**src/rtl/cpu_vram_writer.sv**
```systemverilog
// Snoops 68000 write cycles aimed at the main screen buffer and replays them as
// byte writes into the VRAM during the wrWindow slots granted by the fetch path.
module cpu_vram_writer #(
  parameter logic [23:0] FB_BASE    = 24'h3FA700,
  parameter int          FB_BYTES   = 21888,
  parameter int          VRAM_AW    = 15,
  parameter int          FIFO_DEPTH = 4
) (
  input  logic               pixClk,
  input  logic               Reset,
  input  logic [23:1]        cpuAddr,
  input  logic [15:0]        cpuData,
  input  logic               ncpuAS,
  input  logic               ncpuUDS,
  input  logic               ncpuLDS,
  input  logic               cpuRnW,
  input  logic               wrWindow,
  output logic [VRAM_AW-1:0] vramAddr,
  output logic [7:0]         vramDataOut,
  output logic               vramDataOE,
  output logic               nvramWE,
  output logic               busy,
  output logic               overflow
);

  localparam int EW = VRAM_AW + 18;
  localparam int PW = $clog2(FIFO_DEPTH);

  typedef enum logic [1:0] {IDLE, SETUP, STROBE, HOLD} state_t;

  logic [1:0]         asSync, udsSync, ldsSync, rnwSync;
  logic               armed, wrCond, capture, inWindow;
  logic [23:0]        byteAddr, offset;
  logic               vld_p0;
  logic [EW-1:0]      entry_p0;
  logic [EW-1:0]      mem [FIFO_DEPTH];
  logic [PW:0]        wrPtr, rdPtr;
  logic               empty, full, push, pop;
  logic [EW-1:0]      headEntry;
  logic [VRAM_AW-1:0] headOff;
  logic [15:0]        headData;
  logic               headUb, headLb;
  state_t             state, stateNext;
  logic [VRAM_AW-1:0] addrNext;
  logic [7:0]         dataNext;
  logic               oeNext, weNext;
  logic               curUpper, upperNext, upperDone, doneNext;

  always_ff @(posedge pixClk or posedge Reset) begin
    if (Reset) begin
      asSync  <= 2'b11;
      udsSync <= 2'b11;
      ldsSync <= 2'b11;
      rnwSync <= 2'b11;
      armed   <= 1'b1;
    end else begin
      asSync  <= {asSync[0], ncpuAS};
      udsSync <= {udsSync[0], ncpuUDS};
      ldsSync <= {ldsSync[0], ncpuLDS};
      rnwSync <= {rnwSync[0], cpuRnW};
      if (asSync[1])
        armed <= 1'b1;
      else if (capture)
        armed <= 1'b0;
    end
  end

  // One capture per AS assertion; a second DS pulse under the same AS is ignored.
  assign wrCond   = ~asSync[1] & (~udsSync[1] | ~ldsSync[1]) & ~rnwSync[1];
  assign capture  = wrCond & armed;
  assign byteAddr = {cpuAddr, 1'b0};
  assign offset   = byteAddr - FB_BASE;
  assign inWindow = (byteAddr >= FB_BASE) && (offset < 24'(FB_BYTES));

  // Stage p0: captured, decoded write waiting to be pushed
  always_ff @(posedge pixClk or posedge Reset) begin
    if (Reset) vld_p0 <= 1'b0;
    else       vld_p0 <= capture & inWindow;
  end

  always_ff @(posedge pixClk) begin
    if (capture)
      entry_p0 <= {offset[VRAM_AW-1:0], cpuData, ~udsSync[1], ~ldsSync[1]};
  end

  assign empty = (wrPtr == rdPtr);
  assign full  = (wrPtr[PW] != rdPtr[PW]) && (wrPtr[PW-1:0] == rdPtr[PW-1:0]);
  assign push  = vld_p0 & (~full | pop);

  always_ff @(posedge pixClk) begin
    if (push) mem[wrPtr[PW-1:0]] <= entry_p0;
  end

  always_ff @(posedge pixClk or posedge Reset) begin
    if (Reset) begin
      wrPtr    <= '0;
      rdPtr    <= '0;
      overflow <= 1'b0;
    end else begin
      if (push) wrPtr <= wrPtr + 1'b1;
      if (pop)  rdPtr <= rdPtr + 1'b1;
      if (vld_p0 && full && !pop) overflow <= 1'b1;
    end
  end

  assign headEntry = mem[rdPtr[PW-1:0]];
  assign headOff   = headEntry[EW-1 -: VRAM_AW];
  assign headData  = headEntry[17:2];
  assign headUb    = headEntry[1];
  assign headLb    = headEntry[0];

  always_ff @(posedge pixClk or posedge Reset) begin
    if (Reset) begin
      state       <= IDLE;
      vramAddr    <= '0;
      vramDataOut <= '0;
      vramDataOE  <= 1'b0;
      nvramWE     <= 1'b1;
      curUpper    <= 1'b0;
      upperDone   <= 1'b0;
    end else begin
      state       <= stateNext;
      vramAddr    <= addrNext;
      vramDataOut <= dataNext;
      vramDataOE  <= oeNext;
      nvramWE     <= weNext;
      curUpper    <= upperNext;
      upperDone   <= doneNext;
    end
  end

  // upperDone remembers a finished upper byte when the window closed before the lower one.
  always_comb begin
    stateNext = state;
    addrNext  = vramAddr;
    dataNext  = vramDataOut;
    oeNext    = vramDataOE;
    weNext    = 1'b1;
    upperNext = curUpper;
    doneNext  = upperDone;
    pop       = 1'b0;
    case (state)
      IDLE: begin
        if (!empty && wrWindow) begin
          stateNext = SETUP;
          oeNext    = 1'b1;
          if (headUb && !upperDone) begin
            upperNext = 1'b1;
            addrNext  = headOff;
            dataNext  = headData[15:8];
          end else begin
            upperNext = 1'b0;
            addrNext  = headOff + VRAM_AW'(1);
            dataNext  = headData[7:0];
          end
        end
      end
      SETUP: begin
        stateNext = STROBE;
        weNext    = 1'b0;
      end
      STROBE: stateNext = HOLD;
      HOLD: begin
        if (curUpper && headLb) begin
          if (wrWindow) begin
            stateNext = SETUP;
            addrNext  = vramAddr + VRAM_AW'(1);
            dataNext  = headData[7:0];
            upperNext = 1'b0;
          end else begin
            stateNext = IDLE;
            oeNext    = 1'b0;
            doneNext  = 1'b1;
          end
        end else begin
          stateNext = IDLE;
          oeNext    = 1'b0;
          doneNext  = 1'b0;
          pop       = 1'b1;
        end
      end
      default: stateNext = IDLE;
    endcase
  end

  assign busy = ~empty | (state != IDLE);

endmodule
```
**config.mk**
```make
export PLATFORM = ihp-sg13g2
export DESIGN_NAME = cpu_vram_writer
export DESIGN_NICKNAME = d
export VERILOG_FILES = /design/src/rtl/cpu_vram_writer.sv
export SDC_FILE = /design/constraint.sdc
export NUM_CORES = 1
export LEC_CHECK = 0
export BUFFER_PORTS_ARGS = -buffer_cell sg13g2_buf_2
export CAP_MARGIN = 20
export CORE_AREA = 25 25 236 197
export CTS_BUF_LIST = sg13g2_buf_8
export CTS_CLUSTER_DIAMETER = 60
export DETAILED_ROUTE_END_ITERATION = 10
export DIE_AREA = 0 0 261 222
export PLACE_DENSITY = 0.76
export SYNTH_ARGS = -nofsm -noshare
export SYNTH_HDL_FRONTEND = slang
export SYNTH_SLANG_ARGS = --single-unit
```
**constraint.sdc**
```tcl
create_clock -name pixClk -period 1.75 [get_ports pixClk]
set_clock_uncertainty 0.2 [all_clocks]
set_input_delay 0.35 -clock pixClk [delete_from_list [all_inputs] [get_ports pixClk]]
set_output_delay 0.35 -clock pixClk [all_outputs]
set_load 0.1 [all_outputs]
```
==> reports/metrics.csv, run 1 <==
stage;metric;value;unit
status;outcome;finished, violations left;
status;failing checks;negative hold slack;
timing;max_slew headroom;86.6;%
timing;Setup violations, final;0;
global_route;vias in the first global route;6188;
flow_run;max-cap check violation count;0;
route;Initial DRC Count;222;
timing;f_max;592;MHz
floorplanning;initial core utilization;47.0;%
cts;Inserted Clock Buffers;32;
critical_path;CP arrival;1140;ps
logic_synthesis;largest family of logic cells by synthesized area;multiplexers;
cts;clock root buffer master;buf_8;
floorplanning;Die ar.;0.0579;mm2
global_route;GRT busiest layer;Metal2;
final_layout;fin area;0.0199;mm2
floorplanning;Die H;222;um
route;average wire per standard cell;28.8;um
final_layout;layout net count;995;
placed_design;IO buf count;72;
cts;clk slew on worst S/H paths;30;ps
worst_hold_path;hold crit path type;register to register;
critical_path;CP max stage delay;230;ps
timing;Final Slew Violations;0;
critical_path;CP Capture Type;output port;
logic_synthesis;Syn Area/Cell;26.0;um2
floorplanning;die extent in x;261;um
logic_synthesis;Simple-Gate Fraction of Synth Area;5.44;%
cts;CTS H-tree depth;2;
logic_synthesis;mapped cell area;0.0168;mm2
global_route;initial antenna violation count;0;
timing;crit share post-route;96.5;%
critical_path;critical-path cell list;buf_8 > xnor2_1 > and3_2 > nand2_2 > buf_16;
critical_path;Crit path max-delay family;simple AND/OR/NAND/NOR gates;
final_layout;share of layout cells above drive strength 1;15.9;%
route;DRC Markers;0;
logic_synthesis;register area share after synthesis;60.0;%
logic_synthesis;Mapped Cells;647;
power_and_ir_drop;Peak supply drop;0.00853;V
logic_synthesis;post-synthesis xor/xnor area fraction;1.29;%
placed_design;DP Area;0.0189;mm2
route;wire length on Metal2;13300;um
global_route;first-pass GRT wire length;42400;um
global_route;Total Routing Usage GR;6.24;%
global_route;largest net degree at the start of global routing;9;
critical_path;CP max-delay cell;dfrbpq_2;
placed_design;Placed Cells;900;
route;vias per cell;5.80;
final_layout;# diodes;0;
timing;worst-margin pin slew;336;ps
route;DR vias;5528;
placed_design;DP HPWL;20900;um
timing;Tmin final;1690;ps
logic_synthesis;Synth cell types;33;
global_route;grt Metal4 use;0;%
critical_path;worst path required time;1200;ps
route;Metal3 wire len;13800;um
critical_path;worst reg-to-reg setup slack;90;ps
logic_synthesis;Synth Register Bits;206;
cts;clock tree buffer depth;3;
cts;TritonCTS clock tree;done;
route;DRT Wirelength;27500;um
final_layout;fillcell total;1789;
floorplanning;tap cell count;0;
critical_path;crit-path max FO;6;
timing;pins over their fanout limit;0;
placed_design;RePlAce Congestion;0.521;
critical_path;kind of critical path;register to output port;
final_layout;Register Area;0.0101;mm2
critical_path;sum of buffers and inverters on the critical path;2;
power_and_ir_drop;total power per unit cell area;603;mW/mm2
route;DR pass1 iterations;4;
placed_design;post-place setup slack;18.9;ps
critical_path;Worst setup SP type;register;
floorplanning;total I/O pin count;73;
route;DR WL Metal4;358;um
timing;Fin. Hold Viols;1;
global_route;Metal2 Use GR;13.7;%
floorplanning;Row Count;45;
timing;hold slack;-0.288;ps
timing;Final WS setup;60.6;ps
floorplanning;Core Footprint;0.0358;mm2
global_route;GRT overflow;0;
final_layout;commonest non-fill, non-tap cell in the layout;dfrbpq_1;
logic_synthesis;post-synthesis mux area share;26.1;%
final_layout;commonest non-fill, non-tap cells in the layout;204 x dfrbpq_1, 177 x mux2_1, 160 x tiehi;
logic_synthesis;compound-gate portion of the synthesized area;3.39;%
cts;worst-skew pair later-pin latency;280;ps
logic_synthesis;Synth warnings;1;
cts;clock sinks;206;
route;Post-DRT Antenna Nets;0;
power_and_ir_drop;total power;12.0;mW
final_layout;multi-input logic area;0.00611;mm2
final_layout;Layout Cells excl Fill;953;
power_and_ir_drop;leakage power;1120;nW
global_route;Metal3 usage;11.4;%
final_layout;Area Growth Syn to Fin;18.5;%
==> power breakdown <==
part           switching, mW  internal, mW
combinational           1.10          1.22
clock                   1.15          1.48
sequential             0.269          6.81
==> routing by layer <==
layer | share of wire (%) | up-vias
Metal5 | 0 | -
Metal4 | 1.3 | 0
Metal3 | 50 | 68
Metal2 | 49 | 2471
Metal1 | - | 2989
==> cell usage after synthesis (all sizes together) <==
| cell | n | area [um2] |
|---|---|---|
| a21o | 4 | 50.8 |
| a21oi | 15 | 142 |
| a221oi | 3 | 43.5 |
| a22oi | 10 | 108 |
| and2 | 6 | 54.4 |
| and3 | 2 | 25.4 |
| and4 | 2 | 29.0 |
| buf | 41 | 515 |
| dfrbpq | 206 | 10100 |
| inv | 21 | 114 |
| mux2 | 177 | 3210 |
| mux4 | 31 | 1180 |
| nand2 | 17 | 123 |
| nand2b | 1 | 9.07 |
| nand3 | 8 | 72.6 |
| nand3b | 4 | 50.8 |
| nand4 | 5 | 54.4 |
| nor2 | 18 | 131 |
| nor2b | 8 | 72.6 |
| nor3 | 16 | 152 |
| nor4 | 6 | 87.1 |
| o21ai | 25 | 227 |
| or2 | 3 | 27.2 |
| or3 | 2 | 25.4 |
| tiehi | 1 | 7.26 |
| xnor2 | 10 | 145 |
| xor2 | 5 | 72.6 |
==> what timing repair did <==
item                                    in CTS  in global routing
gates resized for setup                      8                  4
hold buffers                                 7                  0
setup buffers                                2                  6
hold endpoints to repair                     7                  0
endpoints found under the setup margin      11                 60
pin swaps                                    0                  5
==> state kept, by name (all words and copies together) (netlist names), 3 cells and up <==
register,flops
entry_p0,32
mem,128
rdPtr,3
vramAddr,15
vramDataOut,8
wrPtr,3
==> path summary, 6_finish.rpt <==
check / from / end / cells past startpoint
max: rdPtr[0]$_DFFE_PP0P_ / busy / 5
min: ldsSync[0]$_DFF_PP1_ / ldsSync[1]$_DFF_PP1_ / 0
max reg2reg: rdPtr[0]$_DFFE_PP0P_ / mem[0][9]$_DFFE_PP_ / 8
min reg2reg: ldsSync[0]$_DFF_PP1_ / ldsSync[1]$_DFF_PP1_ / 0
max in group asynchronous: Reset / vramAddr[11]$_DFFE_PP0P_ / 4
min in group asynchronous: Reset / state[0]$_DFFE_PP0P_ / 2
==> cell type report <==
type,count,share of cell area [%]
Timing Repair Buffer,150,8.12
Multi-Input combinational cell,378,30.6
Clock inverter,3,0.0910
Sequential cell,206,50.6
Clock buffer,35,4.14
Inverter,21,0.573
Tie cell,160,5.82
==> metrics by stage <==
step | util (%) | setup TNS (ps)
finish | 55.8 | 0
global route | 55.8 | -12.7
CTS | 55.6 | 0
detailed placement | 52.8 | 0
global placement | 52.8 | 0
floorplan | - | 0
==> worst reg2reg max path, stage delays in order (launching register included) <==
cell and delay (ps):
dfrbpq_2 230, mux2_1 180, a22oi_1 120, a21oi_2 170, nor4_2 150, buf_2 130, buf_8 100, buf_8 90
mux2_1 160
==> cell families (layout without fill, tap and decap cells) <==
kind of cell    after synthesis  in the layout
flops                       206            206
mux                         208            208
other cells                   1            160
simple gates                 98             98
buf+inv                      62            209
xor+xnor                     15             15
compound gates               57             57
(Power assumes the default switching activity.)
==> run 2, diff against run 1 <==
- CAP_MARGIN: 20 -> default
- CTS_CLUSTER_SIZE: default -> 8
- REMOVE_ABC_BUFFERS: default -> 1
==> run 2 against run 1 <==
  * The flow still finishes with violations (negative hold slack)
  * Combinational power hardly changed
  * Critical path depth grew 2
  * Count of clock-buffer cells in the layout fell by 1
  * Setup slack improved by 25 ps
  * Sequential power hardly changed
  * Routed wire length is 0.27% higher
  * Largest cell class unchanged
==> reports/metrics.csv, run 2 (synthesis gave the netlist of run 1 again) <==
stage;metric;value;unit;change
route;DR vias;5585;;+1.0%
timing;Final Slew Violations;0;;unchanged
critical_path;Critical R2R Launch;rdPtr[0]$_DFFE_PP0P_;;
route;DRC Markers;0;;unchanged
timing;setup TNS;0;ps;unchanged
critical_path;worst path required time;1700;ps;+500 ps
route;Post-DRT Antenna Nets;0;;unchanged
global_route;first-pass GRT wire length;42100;um;-0.88%
critical_path;Worst setup SP type;register;;
global_route;GRT overflow;0;;unchanged
final_layout;share of layout cells above drive strength 1;15.1;%;-0.89 points
timing;f_max;601;MHz;+1.5%
worst_hold_path;Hold Path End;ldsSync[1]$_DFF_PP1_;;
cts;clock tree buffer depth;3;;unchanged
route;Initial DRC Count;212;;-4.5%
critical_path;Worst R2R End;mem[0][19]$_DFFE_PP_;;
critical_path;kind of critical path;register to register;;
floorplanning;Die ar.;0.0579;mm2;unchanged
timing;pins over their fanout limit;0;;unchanged
critical_path;Worst Reg2Reg Path Length in Cells;7;;-1
route;vias per cell;5.84;;+0.71%
placed_design;DP HPWL;21000;um;+0.37%
floorplanning;tap cell count;0;;unchanged
floorplanning;die extent in x;261;um;unchanged
power_and_ir_drop;leakage power;1120;nW;-0.15%
critical_path;critical-path cell list;mux2_1 > a22oi_1 > a21oi_2 > nor4_2 > buf_8 > buf_4 > mux2_1;;
final_layout;# diodes;0;;unchanged
floorplanning;Die H;222;um;unchanged
power_and_ir_drop;Peak supply drop;0.0111;V;+30%
floorplanning;Core Footprint;0.0358;mm2;unchanged
timing;Tmin final;1660;ps;-25.2 ps
power_and_ir_drop;Sw Pwr;2.50;mW;-0.37%
cts;Inserted Clock Buffers;32;;unchanged
global_route;vias in the first global route;5998;;-3.1%
critical_path;Crit path max-delay family;multiplexers;;
placed_design;IO buf count;72;;unchanged
critical_path;CP Capture Type;register;;
critical_path;worst reg-to-reg setup slack;90;ps;about the same
global_route;largest net degree at the start of global routing;9;;unchanged
critical_path;CP max stage delay;220;ps;about the same
flow_run;max-cap check violation count;0;;unchanged
final_layout;final core utilization;55.8;%;about the same
status;outcome;finished, violations left;;
worst_hold_path;Hold Path Stages;0;;unchanged
route;DRT Wirelength;27500;um;+0.27%
final_layout;fin area;0.0200;mm2;about the same
power_and_ir_drop;total power per unit cell area;599;mW/mm2;-0.60%
power_and_ir_drop;Clock power frac;21.6;%;-0.3 points
timing;setup repair after global routing missed its margin;yes;;
final_layout;commonest non-fill, non-tap cells in the layout;204 x dfrbpq_1, 177 x mux2_1, 160 x tiehi;;
critical_path;crit-path max FO;8;;+2
global_route;Total Routing Usage GR;6.21;%;-0.035 points
cts;clk slew on worst S/H paths;30;ps;about the same
cts;TritonCTS clock tree;done;;
critical_path;Top cell by count, worst path;mux2_1;;
timing;hold slack;-5.59;ps;-5.30 ps
critical_path;CP max-delay cell;dfrbpq_2;;
critical_path;sum of buffers and inverters on the critical path;2;;unchanged
cts;CTS H-tree depth;2;;unchanged
power_and_ir_drop;P_int;9.45;mW;-0.58%
final_layout;max reg flops;128;;unchanged
worst_hold_path;Hold Crit Start;ldsSync[0]$_DFF_PP1_;;
cts;clock root buffer master;buf_8;;
placed_design;DP Area;0.0189;mm2;+0.33%
timing;Fin. Hold Viols;1;;unchanged
cts;worst-skew pair later-pin latency;270;ps;about the same
placed_design;RePlAce Congestion;0.486;;-6.8%
final_layout;fillcell total;1781;;-0.45%
floorplanning;Row Count;45;;unchanged
power_and_ir_drop;sequential share of power;59.3;%;+0.4 points
power_and_ir_drop;sw frac;21.0;%;+0.035 points
status;failing checks;negative hold slack;;
global_route;initial antenna violation count;0;;unchanged
cts;clock sinks;206;;unchanged
critical_path;CP arrival;1610;ps;+470 ps
floorplanning;total I/O pin count;73;;unchanged
route;DR pass1 iterations;4;;unchanged
worst_hold_path;hold crit path type;register to register;;
timing;worst-margin pin slew;312;ps;-23.7 ps
critical_path;CP Launch Point;rdPtr[0]$_DFFE_PP0P_;;
power_and_ir_drop;combinational share of power;19.1;%;about the same
timing;max_slew headroom;87.5;%;+0.95 points
final_layout;Area Growth Syn to Fin;18.6;%;about the same
final_layout;layout net count;999;;+0.40%
timing;crit share post-route;95.1;%;-1.4 points
route;average wire per standard cell;28.8;um;about the same
floorplanning;initial core utilization;47.0;%;unchanged
final_layout;commonest non-fill, non-tap cell in the layout;dfrbpq_1;;
timing;Setup violations, final;0;;unchanged
==> run 2: power groups by stage <==
stage / Combinational, mW / Sequential, mW / Clock, mW
after floorplan: 1.45 / 7.52 / 0
after global placement: 2.24 / 7.14 / 0
after detailed placement: 2.25 / 7.15 / 0
after CTS: 2.27 / 7.09 / 2.62
after global routing: 2.40 / 7.13 / 2.79
final: 2.29 / 7.09 / 2.58
==> run 2: routing by layer <==
metal	up-vias	track usage, %	wire length (um)
Metal3	89	10.3	12500
Metal4	0	0	625
Metal1	3007	-	-
Metal2	2489	15.1	14400
Metal5	-	0	0
==> run 2: per-stage QoR <==
step,cells,setup slack (ps),total power [mW]
6_report,956,85.8,12.0
5_1_grt,956,-17.4,12.3
3_3_place_gp,905,88.6,9.38
3_5_place_dp,905,31.2,9.41
2_1_floorplan,765,-2420,8.97
4_1_cts,949,3.45,12.0
==> run 2: area by class of cell <==
type                    count  area, um2  area share, %
repair buffers            154       1660           8.32
tie cells                 160       1160           5.82
clock inverters             3       21.8          0.109
multi-input cells         378       6100           30.6
inverters                  21        114          0.573
flip-flops and latches    206      10100           50.6
clock buffers              34        802           4.02
==> run 2: worst max path at each step <==
| stage | endpoint | cells past startpoint | slack, ps |
|---|---|---|---|
| after floorplan | mem[3][0]$_DFFE_PP_ | 5 | -2420 |
| final | mem[0][19]$_DFFE_PP_ | 7 | 90 |
| after CTS | busy | 4 | 3 |
| after global routing | mem[3][19]$_DFFE_PP_ | 7 | -20 |
| after global placement | mem[3][3]$_DFFE_PP_ | 7 | 90 |
| after detailed placement | mem[0][14]$_DFFE_PP_ | 6 | 30 |
==> run 2: timing repair <==
action | 4_1_cts | 5_1_grt
endpoints found under the setup margin | 1 | 118
setup buffers | 1 | 7
hold buffers | 6 | 0
endpoints found under the hold margin | 6 | 0
pin swaps | 1 | 4
resized for setup | 0 | 9
